==> src/rtl/sc_datapath_sequencer.sv <==
// Microprogram sequencer driving the uDATAPATH control buses: ACC = FIX0 * FIX1, then ACC -> shifter (+ optional shifts).
// Latency: done pulses 2*FIX1 + 6 + SHIFT_STEPS cycles after the start-sample edge; outputs are Moore-decoded from state.
// Backpressure: none; start is only sampled in IDLE/ERROR and ignored while busy.
//
// Ports:
//   SC_DPCTRL_CLOCK_50 / SC_DPCTRL_RESET_InLow       clock, async active-low reset
//   SC_DPCTRL_start_In                               start request
//   SC_DPCTRL_{overflow,carry,negative,zero}_InLow   active-low ALU flags for the current cycle
//   decoder clear/load, bus A/B mux, ALU select      datapath control buses
//   regSHIFTER clear/load (active-low), shift mode   shift-register controls
//   busy / done / error                              status
module sc_datapath_sequencer #(
  parameter int DATAWIDTH_DECODER_SELECTION    = 4,
  parameter int DATAWIDTH_MUX_SELECTION        = 3,
  parameter int DATAWIDTH_ALU_SELECTION        = 4,
  parameter int DATAWIDTH_REGSHIFTER_SELECTION = 2,
  parameter logic [DATAWIDTH_DECODER_SELECTION-1:0] DEC_NOP = {DATAWIDTH_DECODER_SELECTION{1'b1}},
  parameter int REG_ACC  = 0,
  parameter int REG_CNT  = 1,
  parameter int MUX_FIX0 = 6,
  parameter int MUX_FIX1 = 7,
  parameter logic [DATAWIDTH_ALU_SELECTION-1:0] ALU_PASSA = DATAWIDTH_ALU_SELECTION'(0),
  parameter logic [DATAWIDTH_ALU_SELECTION-1:0] ALU_ADD   = DATAWIDTH_ALU_SELECTION'(1),
  parameter logic [DATAWIDTH_ALU_SELECTION-1:0] ALU_DECA  = DATAWIDTH_ALU_SELECTION'(2),
  parameter int SHIFT_STEPS = 0,
  parameter logic [DATAWIDTH_REGSHIFTER_SELECTION-1:0] SHIFT_DIR = DATAWIDTH_REGSHIFTER_SELECTION'(1),
  parameter int MAX_ITER = 255
) (
  input  logic                                      SC_DPCTRL_CLOCK_50,
  input  logic                                      SC_DPCTRL_RESET_InLow,
  input  logic                                      SC_DPCTRL_start_In,
  input  logic                                      SC_DPCTRL_overflow_InLow,
  input  logic                                      SC_DPCTRL_carry_InLow,
  input  logic                                      SC_DPCTRL_negative_InLow,
  input  logic                                      SC_DPCTRL_zero_InLow,
  output logic [DATAWIDTH_DECODER_SELECTION-1:0]    SC_DPCTRL_decoderclearselection_OutBUS,
  output logic [DATAWIDTH_DECODER_SELECTION-1:0]    SC_DPCTRL_decoderloadselection_OutBUS,
  output logic [DATAWIDTH_MUX_SELECTION-1:0]        SC_DPCTRL_muxselectionBUSA_OutBUS,
  output logic [DATAWIDTH_MUX_SELECTION-1:0]        SC_DPCTRL_muxselectionBUSB_OutBUS,
  output logic [DATAWIDTH_ALU_SELECTION-1:0]        SC_DPCTRL_aluselection_OutBUS,
  output logic                                      SC_DPCTRL_regSHIFTERclear_OutLow,
  output logic                                      SC_DPCTRL_regSHIFTERload_OutLow,
  output logic [DATAWIDTH_REGSHIFTER_SELECTION-1:0] SC_DPCTRL_regSHIFTERshiftselection_OutLow,
  output logic                                      SC_DPCTRL_busy_Out,
  output logic                                      SC_DPCTRL_done_Out,
  output logic                                      SC_DPCTRL_error_Out
);

  localparam int ITER_W = (MAX_ITER < 2) ? 1 : $clog2(MAX_ITER + 1);
  localparam logic [ITER_W-1:0] ITER_LIMIT = ITER_W'(MAX_ITER);
  localparam logic [1:0] LAST_STEP = (SHIFT_STEPS > 0) ? 2'(SHIFT_STEPS - 1) : 2'd0;

  localparam logic [DATAWIDTH_DECODER_SELECTION-1:0] DEC_ACC = DATAWIDTH_DECODER_SELECTION'(REG_ACC);
  localparam logic [DATAWIDTH_DECODER_SELECTION-1:0] DEC_CNT = DATAWIDTH_DECODER_SELECTION'(REG_CNT);
  localparam logic [DATAWIDTH_MUX_SELECTION-1:0] MUX_ACC = DATAWIDTH_MUX_SELECTION'(REG_ACC);
  localparam logic [DATAWIDTH_MUX_SELECTION-1:0] MUX_CNT = DATAWIDTH_MUX_SELECTION'(REG_CNT);
  localparam logic [DATAWIDTH_MUX_SELECTION-1:0] MUX_F0  = DATAWIDTH_MUX_SELECTION'(MUX_FIX0);
  localparam logic [DATAWIDTH_MUX_SELECTION-1:0] MUX_F1  = DATAWIDTH_MUX_SELECTION'(MUX_FIX1);

  typedef enum logic [3:0] {
    IDLE, CLR_ACC, CLR_CNT, LD_CNT, ADD, DEC, CLR_SH, LD_SH, SHIFT, DONE, ERROR
  } stateT;

  stateT             state;
  stateT             stateNext;
  logic [ITER_W-1:0] iterCnt;
  logic [1:0]        stepCnt;

  // The carry flag carries no meaning for this microprogram.
  logic unusedCarry;
  assign unusedCarry = SC_DPCTRL_carry_InLow;

  always_ff @(posedge SC_DPCTRL_CLOCK_50 or negedge SC_DPCTRL_RESET_InLow) begin
    if (!SC_DPCTRL_RESET_InLow) begin
      state   <= IDLE;
      iterCnt <= '0;
      stepCnt <= '0;
    end else begin
      state <= stateNext;
      if (state == CLR_CNT)
        iterCnt <= '0;
      else if (state == ADD)
        iterCnt <= iterCnt + 1'b1;
      // Step counter only runs while shifting, so it is zero on SHIFT entry.
      if (state == SHIFT)
        stepCnt <= stepCnt + 2'd1;
      else
        stepCnt <= '0;
    end
  end

  always_comb begin
    stateNext = state;
    SC_DPCTRL_decoderclearselection_OutBUS    = DEC_NOP;
    SC_DPCTRL_decoderloadselection_OutBUS     = DEC_NOP;
    SC_DPCTRL_muxselectionBUSA_OutBUS         = '0;
    SC_DPCTRL_muxselectionBUSB_OutBUS         = '0;
    SC_DPCTRL_aluselection_OutBUS             = ALU_PASSA;
    SC_DPCTRL_regSHIFTERclear_OutLow          = 1'b1;
    SC_DPCTRL_regSHIFTERload_OutLow           = 1'b1;
    SC_DPCTRL_regSHIFTERshiftselection_OutLow = '0;
    SC_DPCTRL_busy_Out                        = 1'b0;
    SC_DPCTRL_done_Out                        = 1'b0;
    SC_DPCTRL_error_Out                       = 1'b0;

    unique case (state)
      IDLE: begin
        if (SC_DPCTRL_start_In) stateNext = CLR_ACC;
      end
      CLR_ACC: begin
        SC_DPCTRL_busy_Out = 1'b1;
        SC_DPCTRL_decoderclearselection_OutBUS = DEC_ACC;
        stateNext = CLR_CNT;
      end
      CLR_CNT: begin
        SC_DPCTRL_busy_Out = 1'b1;
        SC_DPCTRL_decoderclearselection_OutBUS = DEC_CNT;
        stateNext = LD_CNT;
      end
      LD_CNT: begin
        SC_DPCTRL_busy_Out = 1'b1;
        SC_DPCTRL_muxselectionBUSA_OutBUS = MUX_F1;
        SC_DPCTRL_decoderloadselection_OutBUS = DEC_CNT;
        // Zero multiplier: skip the add/decrement loop entirely.
        stateNext = SC_DPCTRL_zero_InLow ? ADD : CLR_SH;
      end
      ADD: begin
        SC_DPCTRL_busy_Out = 1'b1;
        SC_DPCTRL_muxselectionBUSA_OutBUS = MUX_ACC;
        SC_DPCTRL_muxselectionBUSB_OutBUS = MUX_F0;
        SC_DPCTRL_aluselection_OutBUS = ALU_ADD;
        SC_DPCTRL_decoderloadselection_OutBUS = DEC_ACC;
        stateNext = SC_DPCTRL_overflow_InLow ? DEC : ERROR;
      end
      DEC: begin
        SC_DPCTRL_busy_Out = 1'b1;
        SC_DPCTRL_muxselectionBUSA_OutBUS = MUX_CNT;
        SC_DPCTRL_aluselection_OutBUS = ALU_DECA;
        SC_DPCTRL_decoderloadselection_OutBUS = DEC_CNT;
        // Flags describe the decremented count being written back this cycle.
        if (!SC_DPCTRL_negative_InLow)  stateNext = ERROR;
        else if (!SC_DPCTRL_zero_InLow) stateNext = CLR_SH;
        else if (iterCnt == ITER_LIMIT) stateNext = ERROR;
        else                            stateNext = ADD;
      end
      CLR_SH: begin
        SC_DPCTRL_busy_Out = 1'b1;
        SC_DPCTRL_regSHIFTERclear_OutLow = 1'b0;
        stateNext = LD_SH;
      end
      LD_SH: begin
        SC_DPCTRL_busy_Out = 1'b1;
        SC_DPCTRL_muxselectionBUSA_OutBUS = MUX_ACC;
        SC_DPCTRL_regSHIFTERload_OutLow = 1'b0;
        stateNext = (SHIFT_STEPS == 0) ? DONE : SHIFT;
      end
      SHIFT: begin
        SC_DPCTRL_busy_Out = 1'b1;
        SC_DPCTRL_regSHIFTERshiftselection_OutLow = SHIFT_DIR;
        if (stepCnt == LAST_STEP) stateNext = DONE;
      end
      DONE: begin
        SC_DPCTRL_done_Out = 1'b1;
        stateNext = IDLE;
      end
      ERROR: begin
        SC_DPCTRL_error_Out = 1'b1;
        if (SC_DPCTRL_start_In) stateNext = CLR_ACC;
      end
      default: stateNext = IDLE;
    endcase
  end

endmodule

==> config.mk <==
export PLATFORM = asap7
export DESIGN_NAME = sc_datapath_sequencer
export DESIGN_NICKNAME = d
export VERILOG_FILES = /design/src/rtl/sc_datapath_sequencer.sv
export SDC_FILE = /design/constraint.sdc
export NUM_CORES = 1
export LEC_CHECK = 0
export ABC_AREA = 1
export BUFFER_PORTS_ARGS = -buffer_cell BUFx3_ASAP7_75t_R
export CAP_MARGIN = 20
export CORE_AREA = 1 1 7.9 9.4
export CORNER = WC
export CTS_BUF_LIST = BUFx4_ASAP7_75t_R
export DETAILED_ROUTE_END_ITERATION = 12
export DIE_AREA = 0 0 8.9 10.4
export REMOVE_ABC_BUFFERS = 1
export SLEW_MARGIN = 10
export SYNTH_ARGS = -nofsm -noshare
export SYNTH_HDL_FRONTEND = slang
export SYNTH_SLANG_ARGS = --single-unit
export TNS_END_PERCENT = 10
==> constraint.sdc <==
# times in ps, capacitances in fF
create_clock -name SC_DPCTRL_CLOCK_50 -period 363 [get_ports SC_DPCTRL_CLOCK_50]
set_clock_uncertainty 5 [all_clocks]
set_input_delay 72.6 -clock SC_DPCTRL_CLOCK_50 [delete_from_list [all_inputs] [get_ports SC_DPCTRL_CLOCK_50]]
set_output_delay 72.6 -clock SC_DPCTRL_CLOCK_50 [all_outputs]
set_load 2 [all_outputs]
==> metrics, run 1 <==
outcome complete, but fails checks; failing checks negative setup slack; max incr delay on CP roughly 110 ps; 1st-pass router iterations 2; post-synthesis compound-gate area fraction 0.152; clock sink count 14; Die W just under 9 um; number of port buffers 26; DR vias 1258; vias per cell 4.77; synthesized area 16.3 sq um; area fraction of the dominant cell type after synthesis 0.326; H-Tree Depth 1; TritonCTS clock tree built; CP arrival 366 ps; XOR/XNOR Fraction of Synth Area 0; area occupied by registers around 5.3 sq um; Total GRT Usage 0.0433; root buf cell BUFx4; M4 routed wirelength 35 um; boundary pin count 32; FMAX 2250 MHz; reg2reg end state[2]; DR iter-0 viols 16; worst-path cell chain BUFx3 -> NOR2x1 -> NAND2x1 -> NAND2x2 -> NOR2x1 -> BUFx3; cell count of the worst reg-to-reg path 7; static leakage 286 nW; fill count ~310; Final ANT Viol Nets 0; nets approximately 210; clock latency on the worst-skew pair 71 ps; core area 55.5 sq um; standard-cell rows 30; Synth Flop Type DFFASRHQNx1; M3 routed wirelength 149 um; Clk pin slew, worst setup/hold paths 28 ps; Yosys Warn Count 1; Final Hold Fails 0; DRT M2 WL 118 um; initial core utilization 0.293; worst-case clock buffer depth 2; FF-to-FF setup slack -21 ps; Worst setup EP type primary output; Syn Inst Count 135; Synth Register Bits 14; DRT Wirelength 311 um; share of cells above drive strength 1 0.446; largest family of logic cells by synthesized area simple AND/OR/NAND/NOR gates; final worst slack -80.8 ps; post-DP HPWL about 270 um; Hold Crit Class input pin to asynchronous set/reset pin; sequential fraction of the synthesis area 0.326; Period minus WS final 444 ps; first-pass GRT wire length ~500 um; Worst Path Buf+Inv 2; global placement routability congestion around 0.51; Worst Path Max Fanout 3; adder-cell share of the synthesized area 0; RSZ-0062 raised after global routing yes; diode count 0; largest cells by area after synthesis DFFASRHQNx1 (33%), NAND2x1 (12%), NOR2x1 (11%); FFs w/ async S/R, synth 1.00; count leader, synth NAND2x1; total clock buffers created by CTS 3; full die area 92.6 sq um; Simple-Gate Fraction of Synth Area 0.395; top post-synthesis cells by count NAND2x1 (22), NOR2x1 (21), INVx1 (17), DFFASRHQNx1 (14), BUFx2 (11); WL/cell 1.18 um; Final Power around 0.26 mW; Cell variety after synth 23; Tightest Pin Transition 92.0 ps; synth-to-layout area growth 45.7%; DR DRC count 0; slowest stage cell, crit path DFFASRHQNx1; max-cap viol count 0; Critical Path RT 285 ps; slew margin rel. 0.713; Multi-input gate area 9.10 sq um; P per Cell Area 11000 mW/mm^2; Setup CP Type register to primary output; largest net degree at the start of global routing 15; Max Slew Vio Count 0; final setup TNS -1634 ps; Max VDD drop 2.27 mV; worst r2r src state[0]; Final Setup Violations 31; leading area contributor after synthesis DFFASRHQNx1; total grt overflow 0; CP Launch Type register; Setup crit start state[0]; Synth Area per Inst 0.121 sq um; Final Cycle Share 1.22; vias in the first global route 1195; delay-heaviest family, CP flip-flops; die height 10.4 um; top sig layer M5
==> state kept, by name (all words and copies together), names as in the netlist <==
signal,cells
stepCnt,2
state,4
iterCnt,8
==> report_power, final <==
group          internal, mW  switching, mW  leakage [nW]
sequential           0.0360        0.00585          27.3
clock                0.0122         0.0118          5.66
combinational        0.0908          0.104           253
==> worst max-delay path by stage <==
stage                                               end  depth (start not counted)  slack (ps)
6_report       SC_DPCTRL_decoderloadselection_OutBUS[2]                          6         -81
5_1_grt        SC_DPCTRL_decoderloadselection_OutBUS[1]                          7         -95
4_1_cts        SC_DPCTRL_decoderloadselection_OutBUS[2]                          7         -84
3_5_place_dp                                   state[3]                          9         -21
3_3_place_gp                                   state[3]                          9         -19
2_1_floorplan  SC_DPCTRL_decoderloadselection_OutBUS[1]                          6         -70
==> cell families (layout without fill, tap and decap cells) <==
group | after synthesis | after routing
flip-flops | 14 | 14
AO/OA/AOI/OAI | 21 | 21
AND/OR/NAND/NOR | 64 | 64
other | 2 | 18
buffers and inverters | 34 | 87
==> placed cells by master (no fill, tap or decap), drive strengths merged <==
cell type and n:
TIEHI 14, AO21 4, BUF 63, NOR2 27
INV 24, OR3 1, AND3 5, NAND3 2
OA211 1, DFFASRHQN 14, AOI211 3, AOI21 6
NAND2 27, OA21 2, AND2 2, TIELO 4
OAI21 5
==> per-layer routing <==
metal / vias to the layer above / track usage
M7: - / 0
M2: 657 / 0.0941
M1: 521 / -
M5: 0 / 0.0141
M4: 13 / 0.0207
M3: 67 / 0.0833
M6: 0 / 0
==> what timing repair did <==
| action | in CTS | in global routing |
|---|---|---|
| hold endpoints to repair | 14 | 0 |
| resized for setup | 13 | 2 |
| setup buffers | 2 | 0 |
| pin swaps | 5 | 3 |
| endpoints found under the setup margin | 33 | 34 |
| hold buffers | 1 | 0 |
==> layout make-up <==
| cell class | instances | share of cell area |
|---|---|---|
| clock buffers | 3 | 0.0129 |
| clock inverters | 1 | 0.00246 |
| multi-input cells | 85 | 0.383 |
| repair buffers | 60 | 0.220 |
| inverters | 23 | 0.0510 |
| tie cells | 18 | 0.0331 |
| well taps | 60 | 0.0737 |
| flip-flops and latches | 14 | 0.223 |
==> metrics by stage <==
stage	hold slack [ps]	setup WS, ps	utilization	std cells	instance area, sq um
finish	15.3	-80.8	0.428	264	23.8
global route	17.0	-94.9	0.428	264	23.8
CTS	16.2	-83.7	0.426	264	23.7
detailed placement	73.4	-20.9	0.409	257	22.7
global placement	73.3	-18.6	0.409	257	22.7
floorplan	39.4	-69.8	-	140	16.2
Note: power is estimated with default switching activity, not from simulation.
==> run 2, diff against run 1 <==
--- a/config.mk
+++ b/config.mk
@@ -8,11 +8,12 @@
 export ABC_AREA = 1
 export BUFFER_PORTS_ARGS = -buffer_cell BUFx3_ASAP7_75t_R
 export CAP_MARGIN = 20
-export CORE_AREA = 1 1 7.9 9.4
+export CORE_AREA = 1 1 6.4 7.6
 export CORNER = WC
 export CTS_BUF_LIST = BUFx4_ASAP7_75t_R
 export DETAILED_ROUTE_END_ITERATION = 12
-export DIE_AREA = 0 0 8.9 10.4
+export DIE_AREA = 0 0 7.4 8.6
+export PLACE_DENSITY = 0.77
 export REMOVE_ABC_BUFFERS = 1
 export SLEW_MARGIN = 10
 export SYNTH_ARGS = -nofsm -noshare
==> run 2 against run 1 <==
- die area down 31%
- critical endpoint unchanged
- largest power group unchanged
- sequential power is essentially flat
- design area fell by 2.6%
- cell count decreased by 6.4%
- first-iteration DRC count decreased by 69%
- wire length grew 4.5%
- fmax shrank 1.5%
- combinational power is essentially flat
- register-to-register slack better by 11 ps
- non-clock buffer count decreased by 5
- the flow still finishes with violations (negative setup slack)
==> metrics, run 2 (synthesis results as in run 1) <==
Hold Crit Class input pin to asynchronous set/reset pin; top flop regs iterCnt: 8 flops, state: 4 flops, stepCnt: 2 flops; Final Power 0.260 mW (about the same); full die area 63.6 sq um (-31%); initial core utilization 0.471 (+0.177); max reg flops 8 (unchanged); Setup CP Type register to primary output; max incr delay on CP 114 ps (about the same); Final Setup Violations 24 (-23%); number of port buffers 26 (unchanged); Worst setup EP type primary output; static leakage 280 nW (-2.0%); commonest non-fill, non-tap cell in the layout BUFx3; core area 34.6 sq um (-38%); post-place setup slack -17.5 ps (+3.36 ps); worst-path cell chain INVx1 -> NAND2x1 -> NOR2x2 -> INVx3 -> NAND2x2 -> NOR2x1 -> BUFx3; P per Cell Area 11200 mW/mm^2 (+2.6%); final std cells w/o fill 247 (-6.4%); Placed Instance Area 22.0 sq um (-3.3%); Max Slew Vio Count 0 (unchanged); vias in the first global route 1265 (+5.9%); H-Tree Depth 1 (unchanged); Most flops, register iterCnt; CP Launch Type register; Max VDD drop 4.35 mV (+92%); area occupied by registers 5.31 sq um (unchanged); Sequential Power Share 0.160 (about the same); clock latency on the worst-skew pair 71 ps (about the same); standard-cell rows 24 (-20%); share of cells above drive strength 1 0.437 (-0.00889); first-pass GRT wire length 535 um (+4.9%); Final ANT Viol Nets 0 (unchanged); post-DP HPWL 285 um (+4.9%); power share of the clock group 0.092 (about the same); global placement routability congestion 0.489 (-3.9%); failing checks negative setup slack; vias per cell 5.03 (+5.6%); root buf cell BUFx4; Design Area, Final 23.1 sq um (-2.6%); fill count 191 (-39%); largest net degree at the start of global routing 15 (unchanged); Clk pin slew, worst setup/hold paths 28 ps (about the same); Period minus WS final 450 ps (+6.66 ps); Psw 0.123 mW (+1.8%); Sw Share 0.474 (+0.00858); WL/cell 1.32 um (+12%); Core Util, Final 0.668 (+0.240); Multi-input gate area 9.21 sq um (+1.3%); die height 8.60 um (-17%); DR vias 1243 (-1.2%); Critical Path RT 285 ps (about the same); Die W 7.40 um (-17%); TritonCTS clock tree built; outcome complete, but fails checks; delay-heaviest family, CP flip-flops; total grt overflow 0 (unchanged); Comb pwr share 0.748 (about the same); Final Hold Fails 0 (unchanged); DR DRC count 0 (unchanged); placed cell count 240 (-6.6%); Worst Path Buf+Inv 3 (+1); total clock buffers created by CTS 3 (unchanged); Final Cycle Share 1.24 (+0.0183); RSZ-0062 raised after global routing yes; slowest stage cell, crit path DFFASRHQNx1; DR iter-0 viols 5 (-11); final worst slack -87.4 ps (-6.66 ps); slew margin rel. 0.788 (+0.0758); FMAX 2220 MHz (-1.5%); boundary pin count 32 (unchanged); most frequent cells in the layout BUFx3 (31), NOR2x1 (20), NAND2x1 (18), BUFx2 (18), INVx1 (16); max-cap viol count 0 (unchanged); Total GRT Usage 0.0674 (+0.0241); synth-to-layout area growth 42.0%; Worst Path Max Fanout 3 (unchanged); diode count 0 (unchanged); nets 207 (-2.4%); clock sink count 14 (unchanged); Tightest Pin Transition 67.7 ps (-24.3 ps); 1st-pass router iterations 3 (+1); Int Pwr 0.137 mW (-1.7%); CP arrival 373 ps (+7 ps); worst-case clock buffer depth 2 (unchanged); DRT Wirelength 325 um (+4.5%)
## run 2: cell types whose count changed in the layout (fill, tap and decap cells not counted)
cell and delta:
NAND2x1 -1, NOR2x1 -1, NOR2x2 +1, NAND2x2 +1, BUFx3 -3, BUFx2 -3, INVx1 +1, BUFx4f +1
INVx2 -1
## run 2: repair_timing
| action | 4_1_cts | 5_1_grt |
|---|---|---|
| hold endpoints to repair | 14 | 0 |
| resized for setup | 13 | 3 |
| setup endpoints to repair | 33 | 33 |
| pin swaps | 6 | 3 |
| hold buffers | 1 | 0 |
| setup buffers | 1 | 1 |
## run 2: path summary, 6_finish.rpt
path                             cells after the start                                  endpoint                   from  slack (ps)
setup / recovery                                     7  SC_DPCTRL_decoderloadselection_OutBUS[2]               state[0]         -87
hold / removal                                       2                                iterCnt[5]  SC_DPCTRL_RESET_InLow          16
setup reg to reg                                     9                                iterCnt[7]               state[2]         -10
hold reg to reg                                      1                                iterCnt[7]             iterCnt[7]          82
max in group asynchronous                            2                                iterCnt[2]  SC_DPCTRL_RESET_InLow         315
min in group SC_DPCTRL_CLOCK_50                      4                                  state[1]   SC_DPCTRL_zero_InLow          31
## run 2: power groups by stage
stage | logic (mW) | clock network, mW | registers [mW]
4_1_cts | 0.192 | 0.0243 | 0.0417
2_1_floorplan | 0.105 | 0 | 0.0482
5_1_grt | 0.204 | 0.0254 | 0.0420
3_5_place_dp | 0.184 | 0 | 0.0422
6_report | 0.195 | 0.0240 | 0.0416
3_3_place_gp | 0.181 | 0 | 0.0421
## run 2: through the flow
| step | TNS (ps) | hold slack (ps) |
|---|---|---|
| 4_1_cts | -1653 | 15.6 |
| 3_5_place_dp | -190 | 72.5 |
| 5_1_grt | -1960 | 14.9 |
| 6_report | -1587 | 16.1 |
| 2_1_floorplan | -397 | 39.4 |
| 3_3_place_gp | -85.9 | 71.9 |
## run 2: final cells by class
type | count | area share
Multi-Input combinational cell | 85 | 0.398
Sequential cell | 14 | 0.229
Timing Repair Buffer | 55 | 0.210
Tap cell | 48 | 0.0605
Inverter | 23 | 0.0517
Tie cell | 18 | 0.0340
Clock buffer | 3 | 0.0132
Clock inverter | 1 | 0.00252
## run 2: per-layer routing
layer  vias up  wire length (um)  share of wire  track usage
M1         511                 -              -            -
M2         658               106           0.33        0.125
M3          61               174           0.54        0.142
M4          13                30          0.092       0.0262
M5           0                13          0.040       0.0314
M6           0                 0              0            0
M7           -                 0              0            0
==> run 3, diff against run 2 <==
--- a/config.mk
+++ b/config.mk
@@ -14,9 +14,8 @@
 export DETAILED_ROUTE_END_ITERATION = 12
 export DIE_AREA = 0 0 7.4 8.6
 export PLACE_DENSITY = 0.77
-export REMOVE_ABC_BUFFERS = 1
 export SLEW_MARGIN = 10
 export SYNTH_ARGS = -nofsm -noshare
 export SYNTH_HDL_FRONTEND = slang
 export SYNTH_SLANG_ARGS = --single-unit
-export TNS_END_PERCENT = 10
+export TNS_END_PERCENT = 100
==> run 3 against run 2 <==
- sequential share of layout area decreased by 2.8 points
- die area is the same
- register-to-register slack worse by 36 ps
- non-clock buffer count grew 15
- the run still ends with negative setup slack unresolved
- combinational power is 26% higher
- critical path depth decreased by 2
- design area up 14%
- critical endpoint is now SC_DPCTRL_busy_Out
- sequential cell count is the same
- fmax grew 0.87%
- core utilization is 9.4 points higher
- sequential power grew 2%
==> metrics, run 3 (synthesis results as in run 1) <==
Setup CP Type register to primary output; vias per cell 5.14 (+2.1%); share of cells above drive strength 1 0.592 (+0.154); outcome complete, but fails checks; Core Util, Final 0.762 (+0.0939); cell count of the worst reg-to-reg path 10 (+1); post-DP HPWL 286 um (+0.60%); Total GRT Usage 0.0770 (+0.00967); die height 8.60 um (unchanged); max incr delay on CP 123 ps (+8 ps); Design Area, Final 26.4 sq um (+14%); Max Slew Vio Count 0 (unchanged); Worst setup EP type primary output; placed cell count 237 (-1.3%); failing checks negative setup slack; H-Tree Depth 1 (unchanged); worst-path cell chain NAND2x2 -> BUFx3 -> NOR2x2 -> OR3x1 -> BUFx3; FF-to-FF setup slack -45 ps (-36 ps); Critical Path RT 285 ps (about the same); final worst slack -83.5 ps (+3.90 ps); WL/cell 1.44 um (+9.8%); core area 34.6 sq um (unchanged); boundary pin count 32 (unchanged); CP arrival 369 ps (-4 ps); most frequent cells in the layout BUFx3 (34), BUFx6f (20), NOR2x2 (15), NAND2x2 (15), BUFx2 (15); Hold Slack 18.0 ps (+1.87 ps); Final Cycle Share 1.23 (-0.0107); Hold Crit Class input pin to asynchronous set/reset pin; CP Launch Type register; RSZ-0062 raised after global routing yes; total grt overflow 0 (unchanged); max-cap viol count 0 (unchanged); FMAX 2240 MHz (+0.87%); DR DRC count 0 (unchanged); total clock buffers created by CTS 3 (unchanged); first-pass GRT wire length 625 um (+17%); Worst Path Max Fanout 4 (+1); Max VDD drop 5.70 mV (+31%); standard-cell rows 24 (unchanged); TritonCTS clock tree built; worst-case clock buffer depth 2 (unchanged); reg2reg end iterCnt[7]; root buf cell BUFx4; Final ANT Viol Nets 0 (unchanged); slowest stage cell, crit path DFFASRHQNx1; number of port buffers 26 (unchanged); top flop regs iterCnt: 8 flops, state: 4 flops, stepCnt: 2 flops; DR vias 1341 (+7.9%); Final Hold Fails 0 (unchanged); DR iter-0 viols 5 (unchanged); Placed Instance Area 22.3 sq um (+1.7%); clock sink count 14 (unchanged); initial core utilization 0.471 (unchanged); Most flops, register iterCnt; DRT Wirelength 377 um (+16%); max reg flops 8 (unchanged); vias in the first global route 1390 (+9.9%); Tightest Pin Transition 85.9 ps (+18.1 ps); Die W 7.40 um (unchanged); slew margin rel. 0.732 (-0.0567); full die area 63.6 sq um (unchanged); worst r2r src state[0]; CP most frequent cell BUFx3; final std cells w/o fill 261 (+5.7%); static leakage 369 nW (+32%); Clk pin slew, worst setup/hold paths 27 ps (about the same); post-place setup slack -14.4 ps (+3.14 ps); diode count 0 (unchanged); Final Setup Violations 34 (+42%); synth-to-layout area growth 61.9%; commonest non-fill, non-tap cell in the layout BUFx3; largest net degree at the start of global routing 15 (unchanged); nets 222 (+7.2%); clock latency on the worst-skew pair 70 ps (-2 ps); global placement routability congestion 0.488 (-0.18%); P per Cell Area 11800 mW/mm^2 (+4.6%); Period minus WS final 447 ps (-3.90 ps); 1st-pass router iterations 2 (-1)
[run 3: worst max-delay path by stage]
stage	depth (start not counted)	to	startpoint	slack (ps)
after global placement	5	SC_DPCTRL_decoderloadselection_OutBUS[2]	state[0]	-9
after global routing	5	SC_DPCTRL_busy_Out	state[0]	-93
final	5	SC_DPCTRL_busy_Out	state[0]	-84
after CTS	5	SC_DPCTRL_busy_Out	state[0]	-83
after detailed placement	5	SC_DPCTRL_decoderloadselection_OutBUS[2]	state[0]	-14
after floorplan	7	SC_DPCTRL_decoderloadselection_OutBUS[2]	state[2]	-59
[run 3: critical path, delay by kind of cell (launching register included)]
family | cells | cell delay, ps
DFF | 1 | 123
buffers and inverters | 2 | 70
and+or+nand+nor | 3 | 105
[run 3: through the flow]
step           total power, mW  setup TNS, ps
3_3_place_gp             0.232          -46.5
2_1_floorplan            0.176           -320
5_1_grt                  0.322          -2006
4_1_cts                  0.298          -1599
6_report                 0.311          -1676
3_5_place_dp             0.235          -95.2
[run 3: cell type report]
cell class | count | area [sq um]
Tie cell | 18 | 0.787
Multi-Input combinational cell | 85 | 10.2
Clock buffer | 3 | 0.306
Sequential cell | 14 | 5.31
Timing Repair Buffer | 70 | 7.10
Tap cell | 48 | 1.40
Inverter | 23 | 1.33
Fill cell | 164 | 8.25
[run 3: what timing repair did]
item,CTS,global route
hold buffers,1,0
pin swaps,11,12
hold endpoints to repair,14,0
resized for setup,50,20
setup buffers,19,6
setup endpoints to repair,28,34
[run 3: routing by layer]
layer	track usage	vias up	wire, um	part of all wire
M1	-	540	-	-
M5	0.0244	0	12	0.032
M2	0.144	723	111	0.29
M3	0.174	62	221	0.59
M7	0	-	0	0
M6	0	0	0	0
M4	0.0249	16	31	0.082
[run 3: power by group]
group	switching (mW)	leakage, nW	internal, mW
sequential	0.00653	27.3	0.0361
combinational	0.125	337	0.120
clock	0.0110	4.95	0.0116
